==> config.mk <==
export PLATFORM = ihp-sg13g2
export DESIGN_NAME = bit_scan_encoder
export DESIGN_NICKNAME = d
export VERILOG_FILES = /design/src/rtl/bit_scan_encoder.sv
export SDC_FILE = /design/constraint.sdc
export NUM_CORES = 1
export LEC_CHECK = 0
export BUFFER_PORTS_ARGS = -buffer_cell sg13g2_buf_4
export CELL_PAD_IN_SITES_DETAIL_PLACEMENT = 1
export CELL_PAD_IN_SITES_GLOBAL_PLACEMENT = 1
export CORE_MARGIN = 20
export CORE_UTILIZATION = 30
export CTS_BUF_LIST = sg13g2_buf_4 sg13g2_buf_8
export DETAILED_ROUTE_END_ITERATION = 10
export PLACE_DENSITY = 0.72
export SLEW_MARGIN = 40
export SYNTH_ARGS = -nofsm -noshare
export SYNTH_HDL_FRONTEND = slang
export SYNTH_SLANG_ARGS = --single-unit
==> constraint.sdc <==
create_clock -name i_clk -period 1.4 [get_ports i_clk]
set_clock_uncertainty 0.05 [all_clocks]
set_input_delay 0.42 -clock i_clk [delete_from_list [all_inputs] [get_ports i_clk]]
set_output_delay 0.42 -clock i_clk [all_outputs]
set_load 0.01 [all_outputs]
==> src/rtl/bit_scan_encoder.sv <==
// Multi-hot to binary encoder: drains every set bit of an accepted request
// vector as one index per ready/valid beat, lowest- or highest-first.
module bit_scan_encoder #(
    parameter int WIDTH = 8,
    parameter bit MSB_FIRST = 1'b0,
    localparam int ADDR_WIDTH = $clog2(WIDTH)
) (
    input  logic                  i_clk,
    input  logic                  i_rst,
    input  logic                  i_valid,
    output logic                  o_ready,
    input  logic [WIDTH-1:0]      iv_input,
    output logic                  o_valid,
    input  logic                  i_ready,
    output logic [ADDR_WIDTH-1:0] ov_addr,
    output logic                  o_last,
    output logic                  o_zero
);

    typedef enum logic {
        IDLE = 1'b0,
        SCAN = 1'b1
    } state_t;

    state_t                  state_q, state_d;
    logic [WIDTH-1:0]        pend_q, pend_d;
    logic                    zero_q, zero_d;

    logic                    found;
    logic [ADDR_WIDTH-1:0]   scan_idx;
    logic [WIDTH-1:0]        scan_oh;
    logic [WIDTH-1:0]        pend_rest;

    // Priority pick of the next pending bit in the configured order
    always_comb begin
        found    = 1'b0;
        scan_idx = '0;
        scan_oh  = '0;
        if (MSB_FIRST) begin
            for (int i = WIDTH - 1; i >= 0; i--) begin
                if (!found && pend_q[i]) begin
                    found      = 1'b1;
                    scan_idx   = ADDR_WIDTH'(i);
                    scan_oh[i] = 1'b1;
                end
            end
        end else begin
            for (int i = 0; i < WIDTH; i++) begin
                if (!found && pend_q[i]) begin
                    found      = 1'b1;
                    scan_idx   = ADDR_WIDTH'(i);
                    scan_oh[i] = 1'b1;
                end
            end
        end
    end

    // Only one bit left iff clearing the selected one empties the register
    assign pend_rest = pend_q & ~scan_oh;

    always_comb begin
        state_d = state_q;
        pend_d  = pend_q;
        zero_d  = 1'b0;
        unique case (state_q)
            IDLE: begin
                if (i_valid) begin
                    if (|iv_input) begin
                        pend_d  = iv_input;
                        state_d = SCAN;
                    end else begin
                        zero_d = 1'b1;
                    end
                end
            end
            SCAN: begin
                if (i_ready) begin
                    pend_d = pend_rest;
                    if (pend_rest == '0) begin
                        state_d = IDLE;
                    end
                end
            end
            default: begin
                state_d = IDLE;
            end
        endcase
    end

    always_ff @(posedge i_clk) begin
        if (i_rst) begin
            state_q <= IDLE;
            pend_q  <= '0;
            zero_q  <= 1'b0;
        end else begin
            state_q <= state_d;
            pend_q  <= pend_d;
            zero_q  <= zero_d;
        end
    end

    assign o_ready = (state_q == IDLE) && !i_rst;
    assign o_valid = (state_q == SCAN);
    assign ov_addr = (state_q == SCAN) ? scan_idx : '0;
    assign o_last  = (state_q == SCAN) && (pend_rest == '0);
    assign o_zero  = zero_q;

endmodule

### Word level (Yosys, flattened, before mapping)

Cells that the tools add are included.

* add/sub/neg operators: 0
* multipliers: 0
* divide/modulo/power cells: 0
* magnitude comparators: 0
* equal/unequal tests: 3
* shift-type cells: 0
* mux-type cells: 32
* bitwise logic cells: 4
* reductions and logical operators: 21

Operators by type and width (count)
* 2-to-1 mux 8 bit: 3
* 2-to-1 mux 1 bit: 20
* 2-to-1 mux 3 bit: 6
* case mux 8 bit (2 select lines): 1
* logical AND 1 bit: 9
* bitwise AND 8 bit: 1
* logical NOT 1 bit: 8
* logical NOT 8 bit: 1
* inverter 8 bit: 1
* OR reduction 8 bit: 1
* inequality test 2 bit, second input constant: 3
* AND reduction 3 bit: 1
* OR reduction 3 bit: 1
* 2-to-1 mux 2 bit: 1
* inverter 1 bit: 2
* case mux 1 bit (2 select lines): 1

* flip-flop bits (word level): 10
* bits in latches: 0
* RAM bits: 0
* bits in read-only memories: 0
* input bits: 12
* output and inout bits: 7
* word-level logic and storage cells: 63
* memories kept: 0

### Longest topological paths before layout

Gate-level depths: netlist of the first run.

* word-level depth: 28
* mapped depth: 5
* gate-level depth less buffers: 4

### Worst setup path before layout of the first run

No wires, ideal clock.

* kind: register -> output
* start: register pend_q[3]
* end: output port o_last
* arrival: 0.821 ns
* required time: 0.930 ns
* path slack: 0.109 ns
* cell stages (with the launch flop): 6
* path buffers: 1
* cell sequence: dfrbpq_1 or4_1 buf_4 nor4_1 or4_1 and2_1

* cells in the longest elaborated chain, start to end: 18

Ends and longest elaborated chain
* start: declaration: RTL line 26 `logic [WIDTH-1:0] pend_q, pend_d;`
* start signal: assignment: RTL line 97 `pend_q <= pend_d;`
* logical AND 1 bit: RTL line 49 `if (!found && pend_q[i]) begin`
* 2-to-1 mux 1 bit: RTL line 49
* logical NOT 1 bit: RTL line 49
* logical AND 1 bit: RTL line 49
* 2-to-1 mux 1 bit: RTL line 49
* logical NOT 1 bit: RTL line 49
* logical AND 1 bit: RTL line 49
* 2-to-1 mux 1 bit: RTL line 49
* [... 2 more ...]
* 2-to-1 mux 1 bit: RTL line 49
* logical NOT 1 bit: RTL line 49
* logical AND 1 bit: RTL line 49
* 2-to-1 mux 1 bit: RTL line 49
* inverter 8 bit: RTL line 59 `assign pend_rest = pend_q & ~scan_oh;`
* bitwise AND 8 bit *: RTL line 59
* logical NOT 8 bit *: RTL line 105 `assign o_last = (state_q == SCAN) && (pend_rest == '0);`
* logical AND 1 bit *: RTL line 105
* end: declaration: RTL line 16 `output logic o_last,`

Every way passes the cells marked *; elsewhere a longest branch is shown, timed or not.

### Worst setup path in the final report of the first run

Same ends and word-level chain as after synthesis.

==> run_results.csv, run 1 <==
group,metric,value,unit
sta,worst_pin_slew,0.249,ns
clocking,numCtsBuffers,3,
grt,grt_max_degree,9,
layout,area_delta_synth_final,43.1,%
grt,grt_pass1_wl,5580,um
sta,max_clock_freq,613,MHz
critical_path,worstPathRequired,0.93,ns
floorplanning,die_x,106,um
floorplanning,start_util,33.0,%
synth,synth_area_per_cell,13.6,um^2
floorplanning,nWellTaps,0,
critical_path,critPathSlowestCell,"or4_1",
critical_path,path_buf_inv,2,
layout,nNetsFinal,159,
place,dp_slack,-0.0291,ns
power_and_ir_drop,power_frac_clock,18.7,%
place,port_buffers,18,
sta,fanout_violations,0,
clocking,cts-htree-levels,1,
power_and_ir_drop,power_leakage,124,nW
floorplanning,fp.dieH,106,um
power_and_ir_drop,p_sw_share,24.9,%
grt,grt.total_usage,4.64,%
place,place_area,0.00168,mm^2
sta,slew_viol_final,0,
routing,antenna_left,0,
synth,synth_seq_area_share,37.7,%
power_and_ir_drop,seqPwrFrac,54.0,%
routing,drc,0,
place,place_hpwl,2850,um
critical_path,crit_chain,"or4_1 -> buf_1 -> nor4_2 -> or4_1 -> and2_1 -> buf_8",
floorplanning,coreArea,0.00395,mm^2
routing,first_pass_iters,4,
routing,wl_per_cell,25.5,um
outcome,status,"complete, but fails checks",
power_and_ir_drop,powerDensity,422,mW/mm^2
critical_path,cp_common_cell,"or4_1",
clocking,cts_tree,"done",
synth,ys_warn_count,1,
clocking,cts-hold-fix-buffers,0,
critical_path,critPathMaxFanout,4,
sta,max-slew-margin-rel,90.1,%
clocking,cts_buffer_depth,2,
sta,finalWorstSetupSlack,-0.232,ns
routing,vias,871,
power_and_ir_drop,internal-power,0.591,mW
sta,rsz0062_at_grt,"true",
critical_path,path_delay_family,"simple AND/OR/NAND/NOR gates",
clocking,clk_latency,0.17,ns
layout,drive_above_1_share,25.5,%
layout,layout.cells.non_filler,145,
critical_path,cp-start-kind,"register",
routing,detail_route.vias_per_cell,6.01,
sta,hold_viol_final,0,
layout,postLayoutCellArea,0.00186,mm^2
routing,drt-initial-drc-count,30,
power_and_ir_drop,p_switching,0.196,mW
floorplanning,rows,16,
grt,grt_overflow,0,
layout,diodes,0,
clocking,clockRootBuffer,"buf_4",
floorplanning,io_pins,19,
synth,yosys.cell_types.count,23,
critical_path,max_stage_delay,0.25,ns
place,place.gp.congestion,0.532,
min_path,hp-class,"reg2reg",
grt,grt_pass1_vias,881,
power_and_ir_drop,combPwrFrac,27.4,%
clocking,clkSinkCount,10,
floorplanning,die_area,0.0112,mm^2
sta,hold_slack,0.310,ns
power_and_ir_drop,vdd_drop_max,2.51,mV
clocking,path_clk_slew,0.04,ns
critical_path,endpoint_kind,"output port",
routing,wl,3700,um
synth,syn_inst,96,
critical_path,path_class,"reg2out",
synth,synth_area,0.00130,mm^2
job,cap_viol_max_count,0,
critical_path,cp.arrival,1.16,ns
outcome,failed_checks,"setup timing",
sta,period_needed,1.63,ns
synth,synth-seq-cells,10,
layout,finish.utilization,47.2,%
place,place_inst,133,
grt,antenna_found_initial,0,
sta,finalSetupViolations,3,
sta,post-route-period-util,117,%
-- kinds of logic after synthesis --
logic type / synth area share [%]
AO/OA/AOI/OAI: 20.4
buffers and inverters: 6.56
flip-flops: 37.7
other: 0.558
AND/OR/NAND/NOR: 34.9
-- registers in the layout, indices dropped and copies added, names as in the netlist --
register  cells
pend_q        8
o_valid       1
o_zero        1
-- area by class of cell --
| cell class | instances | area [um^2] |
|---|---|---|
| clock buffer | 3 | 43.5 |
| fill | 299 | 2090 |
| inverter | 7 | 38.1 |
| multi-input combinational | 75 | 769 |
| sequential | 10 | 497 |
| tie | 10 | 72.6 |
| timing repair buffer | 40 | 441 |
-- layer usage --
layer / GRT usage [%] / wire length (um)
Metal3: 7.40 / 1650
Metal2: 11.7 / 1980
Metal4: 0 / 70
Metal5: 0 / 0
-- power groups by stage --
stage	Clock (mW)	Sequential (mW)	Combinational, mW
after floorplan	0	0.426	0.102
after global placement	0	0.424	0.167
after detailed placement	0	0.425	0.173
after CTS	0.145	0.422	0.190
after global routing	0.164	0.425	0.236
final	0.147	0.424	0.215
-- repair_timing --
item	4_1_cts	5_1_grt
setup endpoints to repair	2	4
pin swaps	3	5
setup buffers	4	6
gates cloned	0	0
gates resized for setup	6	8
-- stage by stage --
stage	power (mW)	setup TNS (ns)
after detailed placement	0.597	-0.0291
after CTS	0.757	-0.313
after global placement	0.591	0
after global routing	0.825	-0.694
final	0.786	-0.490
after floorplan	0.529	0
-- layout by cell type (no fill, tap or decap), types with 3 or more instances in the layout --
master / instances
a21oi_1: 5
o21ai_1: 10
nand2_1: 16
a221oi_1: 3
nor3_1: 3
buf_4: 21
dfrbpq_2: 4
tiehi: 10
nand2b_1: 3
a22oi_1: 5
dfrbpq_1: 6
nor2_1: 7
inv_1: 7
nor4_2: 4
buf_1: 19
and2_1: 4
-- synthesized netlist by cell type --
master | count | area share [%]
nor4_2 | 2 | 3.3
buf_8 | 1 | 1.8
a221oi_1 | 3 | 3.3
nand2b_1 | 3 | 2.1
a21oi_1 | 7 | 4.9
nor2_1 | 8 | 4.5
buf_4 | 1 | 1.1
nor3_1 | 5 | 3.5
tiehi | 1 | 0.56
or4_1 | 2 | 2.2
a22oi_1 | 5 | 4.2
nand2_1 | 16 | 8.9
and3_1 | 1 | 0.98
nand3_1 | 2 | 1.4
nor4_1 | 3 | 2.5
o21ai_1 | 10 | 7.0
and2_1 | 4 | 2.8
a21o_1 | 1 | 0.98
nor2b_1 | 1 | 0.70
buf_2 | 1 | 0.70
inv_1 | 7 | 2.9
dfrbpq_1 | 10 | 38
or3_1 | 2 | 2.0
-- tightest hold or removal path: stages, from the launching register on --
cell	delay, ns
dfrbpq_2	0.22
nand2_1	0.05
o21ai_1	0.06
-- path summary, 6_finish.rpt --
kind | from | endpoint | slack (ns) | cells after the start
worst max-delay path | pend_q[3] | o_last | -0.23 | 6
worst min-delay path | pend_q[6] | pend_q[6] | 0.31 | 2
worst max register to register | pend_q[3] | pend_q[6] | 0.19 | 7
worst min register to register | pend_q[6] | pend_q[6] | 0.31 | 2
Note: power is estimated with default switching activity, not from simulation.
==> run 2, diff against run 1 <==
Settings changed: ABC_AREA from default to 1, PLACE_DENSITY 0.72 to 0.73, TNS_END_PERCENT from default to 1.
Clock period 1.4 ns to 1.9 ns, I/O delays scaled along.
==> run 2 against run 1 <==
Compared with the run above:
- global-route usage fell by 0.65 points
- design area fell by 3.6%
- worst hold slack better by 0.0088 ns
- flip-flop and latch count is the same
- count of clock-buffer cells in the layout did not move
- the flow now finishes without violations
- critical path depth is the same
- critical endpoint unchanged
==> run_results.csv, run 2 <==
group,metric,value,unit
grt,grt_pass1_wl,5330,um
routing,drc,0,
sta,max_clock_freq,568,MHz
layout,drive_above_1_share,24.3,%
critical_path,cp-start-kind,"register",
floorplanning,die_x,109,um
synth,yosys_most_used_dff,"dfrbpq_1",
clocking,numCtsBuffers,3,
clocking,cts_setup_buffers,0,
clocking,clkSinkCount,10,
clocking,cts-hold-fix-buffers,0,
grt,grt_pass1_vias,858,
synth,yosysTopAreaCellShare,34.7,%
layout,layout.cells.non_filler,152,
synth,netlist_top_cells_count,"nand2_1 (22), inv_1 (14), nand3_1 (14)",
critical_path,worstPathRequired,1.28,ns
sta,worst_pin_slew,0.185,ns
grt,grt_overflow,0,
critical_path,critPathMaxFanout,6,
clocking,cts_tree,"done",
place,place.gp.congestion,0.512,
sta,post-route-period-util,92.7,%
clocking,path_clk_slew,0.04,ns
layout,nNetsFinal,166,
sta,slew_viol_final,0,
routing,wl_metal4,10,um
critical_path,cp.arrival,1.14,ns
synth,yosysMostFrequentCell,"nand2_1",
routing,wirelength_metal2,1690,um
routing,detail_route.vias_per_cell,5.31,
clocking,clockRootBuffer,"buf_4",
power_and_ir_drop,p_total,0.576,mW
synth,synthTopCellsByArea,"dfrbpq_1 (35%), nand2_1 (11%), nand3_1 (9.0%)",
routing,wl,3130,um
synth,synth-seq-cells,10,
power_and_ir_drop,vdd_drop_max,2.35,mV
critical_path,endpoint_kind,"output port",
outcome,status,"finished, final reports clean",
layout,regMostFlops,"pend_q",
routing,wl_per_cell,20.6,um
sta,period_needed,1.76,ns
clocking,cts-htree-levels,1,
place,port_buffers,18,
clocking,clk_latency,0.17,ns
sta,max-slew-margin-rel,92.6,%
routing,wl_metal3,1430,um
synth,synth_seq_area_share,34.7,%
routing,drt-initial-drc-count,40,
clocking,cts_resized,0,
layout,final_common_cell,"nand2_1",
synth,syn_inst,119,
grt,antenna_found_initial,0,
layout,area_delta_synth_final,27.1,%
layout,finish.utilization,41.0,%
synth,synth_area_per_cell,11.9,um^2
floorplanning,coreArea,0.00438,mm^2
floorplanning,nWellTaps,0,
grt,grt.total_usage,3.99,%
synth,ys_warn_count,1,
critical_path,path_class,"reg2out",
routing,vias,807,
place,place_hpwl,2650,um
power_and_ir_drop,power_leakage,152,nW
power_and_ir_drop,powerDensity,321,mW/mm^2
synth,yosysTopAreaCell,"dfrbpq_1",
floorplanning,fp.dieH,109,um
sta,hold_viol_final,0,
sta,tns,0,ns
floorplanning,io_pins,19,
synth,synth_area,0.00141,mm^2
routing,antenna_left,0,
min_path,hp-class,"reg2reg",
layout,layout_common_cells,"nand2_1 (22), buf_4 (21), inv_1 (14), nand3_1 (14), nor2b_1 (11)",
floorplanning,start_util,32.2,%
sta,rsz0062_at_grt,"false",
place,place_inst,149,
sta,finalSetupViolations,0,
grt,grt_max_degree,9,
layout,diodes,0,
synth,yosys.cell_types.count,19,
routing,first_pass_iters,4,
job,cap_viol_max_count,0,
clocking,cts_buffer_depth,2,
floorplanning,die_area,0.0118,mm^2
sta,fanout_violations,0,
floorplanning,rows,17,
layout,largest_reg_flops,8,
## run 2: cell types whose count changed in the layout (fill, tap and decap cells not counted), sizes merged, moves of 8 or more
cell	previous run	this run
buf	43	26
nand2	16	28
nand3	2	14
nor2b	1	12
nor2	8	17
inv	7	15
## run 2: metal layers
| metal | share of wire [%] | track usage (%) |
|---|---|---|
| Metal2 | 54 | 10.8 |
| Metal5 | 0 | 0 |
| Metal3 | 46 | 5.82 |
| Metal4 | 0.32 | 0 |
## run 2: critical path, stage by stage, from the launching register on
cell	delay, ns
dfrbpq_1	0.21
nor2_2	0.14
nand2_2	0.09
o21ai_1	0.18
nand2_2	0.10
nor3_1	0.12
buf_4	0.13
## run 2: cells by family (layout without fill, tap and decap cells)
| group | after synthesis | after routing | synth area share (%) |
|---|---|---|---|
| buffers and inverters | 17 | 41 | 7.58 |
| and+or+nand+nor | 76 | 76 | 47.4 |
| AOI/OAI and AO/OA | 15 | 15 | 9.77 |
| other | 1 | 10 | 0.514 |
| DFF | 10 | 10 | 34.7 |
## run 2: layout make-up
cell class              count  area (um^2)
clock buffers               3         43.5
fillers                   350         2590
inverters                  15         83.5
multi-input cells          91          807
flip-flops and latches     10          490
tie cells                  10         72.6
repair buffers             23          298
## run 2: final timing paths
path	slack, ns	to	from	cells past startpoint
setup reg to reg	0.83	o_valid	pend_q[0]	6
setup / recovery	0.14	o_last	pend_q[0]	6
hold reg to reg	0.32	pend_q[0]	pend_q[0]	2
hold / removal	0.32	pend_q[0]	pend_q[0]	2
## run 2: stage by stage
step           hold WS (ns)  setup WS (ns)  area [um^2]
5_1_grt               0.340         0.0405         1790
6_report              0.319          0.138         1790
3_3_place_gp          0.291          0.409         1750
2_1_floorplan         0.259          0.536         1480
4_1_cts               0.312          0.126         1790
3_5_place_dp          0.299          0.359         1750
## run 2: power by group
part / internal (mW) / switching [mW] / total, mW
Sequential: 0.307 / 0.0102 / 0.318
Combinational: 0.0662 / 0.0852 / 0.151
Clock: 0.0580 / 0.0486 / 0.107
Total: 0.432 / 0.144 / 0.576
==> run 3, diff against run 2 <==
Settings changed: ABC_AREA 1 to 0, PLACE_DENSITY 0.73 to 0.72.
==> run 3 against run 2 <==
Compared with the run above:
- die area decreased by 5.0%
- cell count decreased by 15%
- combinational power down 23%
==> run_results.csv, run 3 (synthesis gave the netlist of run 1 again) <==
group,metric,value,unit
outcome,status,"finished, final reports clean",
critical_path,reg2reg_depth,6,
sta,rsz0062_at_grt,"false",
grt,grt_use_metal3,7.01,%
critical_path,max_stage_delay,0.31,ns
routing,wl_per_cell,24.3,um
clocking,path_clk_slew,0.04,ns
critical_path,critPathMaxFanout,7,
power_and_ir_drop,vdd_drop_max,2.75,mV
grt,use_metal4,0,%
floorplanning,nWellTaps,0,
sta,hold_viol_final,0,
sta,worst_pin_slew,0.208,ns
place,place_hpwl,2580,um
min_path,hp-class,"reg2reg",
place,place.gp.congestion,0.535,
clocking,cts_buffer_depth,2,
routing,drc,0,
job,cap_viol_max_count,0,
floorplanning,start_util,33.0,%
critical_path,startpoint,"pend_q[3]",
floorplanning,rows,16,
critical_path,rrSetupSlack,0.66,ns
sta,finalWorstSetupSlack,0.106,ns
critical_path,endpoint,"o_last",
routing,antenna_left,0,
place,place_area,0.00160,mm^2
grt,grt_max_degree,9,
routing,vias,778,
grt,grt.total_usage,4.18,%
sta,post-route-period-util,94.4,%
critical_path,cp.arrival,1.17,ns
critical_path,cp_common_cell,"or4_1",
critical_path,path_buf_inv,2,
critical_path,r2r-end,"o_valid",
layout,nFillCells,305,
sta,max_clock_freq,557,MHz
sta,hold_slack,0.313,ns
layout,layout_common_cells,"buf_4 (21), nand2_1 (16), o21ai_1 (10), dfrbpq_1 (10), tiehi (10)",
layout,diodes,0,
grt,antenna_found_initial,0,
grt,grt_overflow,0,
sta,max-slew-margin-rel,91.7,%
clocking,clockRootBuffer,"buf_4",
layout,drive_above_1_share,17.8,%
critical_path,r2r_start,"pend_q[1]",
critical_path,path_class,"reg2out",
layout,nNetsFinal,143,
sta,tns,0,ns
place,dp_slack,0.260,ns
clocking,numCtsBuffers,3,
power_and_ir_drop,power_leakage,135,nW
clocking,clkSinkCount,10,
grt,top_usage_layer,"Metal2",
floorplanning,io_pins,19,
layout,postLayoutCellArea,0.00167,mm^2
critical_path,crit_chain,"or4_1 -> buf_1 -> a21oi_1 -> or4_1 -> and2_1 -> buf_4",
layout,largest_reg_flops,8,
sta,finalSetupViolations,0,
sta,slew_viol_final,0,
floorplanning,fp.dieH,106,um
floorplanning,die_x,106,um
critical_path,cp.depth,6,
critical_path,critPathSlowestCell,"or4_1",
routing,first_pass_iters,4,
floorplanning,coreArea,0.00395,mm^2
clocking,clk_latency,0.17,ns
critical_path,worstPathRequired,1.28,ns
layout,final_common_cell,"buf_4",
power_and_ir_drop,powerDensity,321,mW/mm^2
sta,fanout_violations,0,
min_path,hold_path_startpoint,"pend_q[2]",
clocking,cts-htree-levels,1,
place,port_buffers,18,
critical_path,cp-start-kind,"register",
grt,gr-usage-metal2,10.1,%
routing,drt-initial-drc-count,41,
layout,regMostFlops,"pend_q",
layout,area_delta_synth_final,28.2,%
grt,grt_pass1_vias,839,
grt,grt_pass1_wl,5030,um
clocking,cts_tree,"done",
clocking,cts_resized,0,
critical_path,path_delay_family,"simple AND/OR/NAND/NOR gates",
routing,detail_route.vias_per_cell,6.03,
routing,wl,3130,um
floorplanning,die_area,0.0112,mm^2
sta,period_needed,1.79,ns
critical_path,endpoint_kind,"output port",
[run 3: power breakdown]
part / total [mW] / internal, mW / switching [mW]
logic: 0.117 / 0.0555 / 0.0611
clock network: 0.103 / 0.0579 / 0.0452
registers: 0.316 / 0.302 / 0.0141
total: 0.536 / 0.415 / 0.121
[run 3: area by class of cell]
class,instances,area [um^2],area share [%]
Timing Repair Buffer,24,305,18.3
Multi-Input combinational cell,75,719,43.1
Clock buffer,3,43.5,2.61
Tie cell,10,72.6,4.35
Inverter,7,38.1,2.29
Sequential cell,10,490,29.4
[run 3: per-stage QoR]
| stage | utilization [%] | std cells | power, mW |
|---|---|---|---|
| floorplan | - | 105 | 0.389 |
| global placement | 40.6 | 123 | 0.428 |
| detailed placement | 40.6 | 123 | 0.431 |
| CTS | 41.7 | 126 | 0.534 |
| global route | 42.2 | 129 | 0.563 |
| finish | 42.2 | 129 | 0.536 |
[run 3: what timing repair did]
item                       4_1_cts  5_1_grt
hold buffers                     0        0
setup endpoints to repair        0        1
setup buffers                    0        3
[run 3: per-layer routing]
layer	part of all wire, %	wire [um]	vias to the layer above
Metal1	-	-	408
Metal2	50	1560	366
Metal3	49	1550	4
Metal4	0.83	26	0
Metal5	0	0	-
[run 3: worst min-delay path by stage]
stage                            to  slack [ns]  depth (start not counted)
final                     pend_q[2]        0.31                          2
after global routing      pend_q[2]        0.33                          2
after CTS                 pend_q[2]        0.31                          2
after detailed placement  pend_q[2]        0.30                          2
after global placement    pend_q[2]        0.30                          2
after floorplan           pend_q[0]        0.26                          2
[run 3: tightest hold or removal path, cell delays in order (launching register included)]
cell      delay, ns
dfrbpq_1       0.21
nand2_1        0.06
o21ai_1        0.06
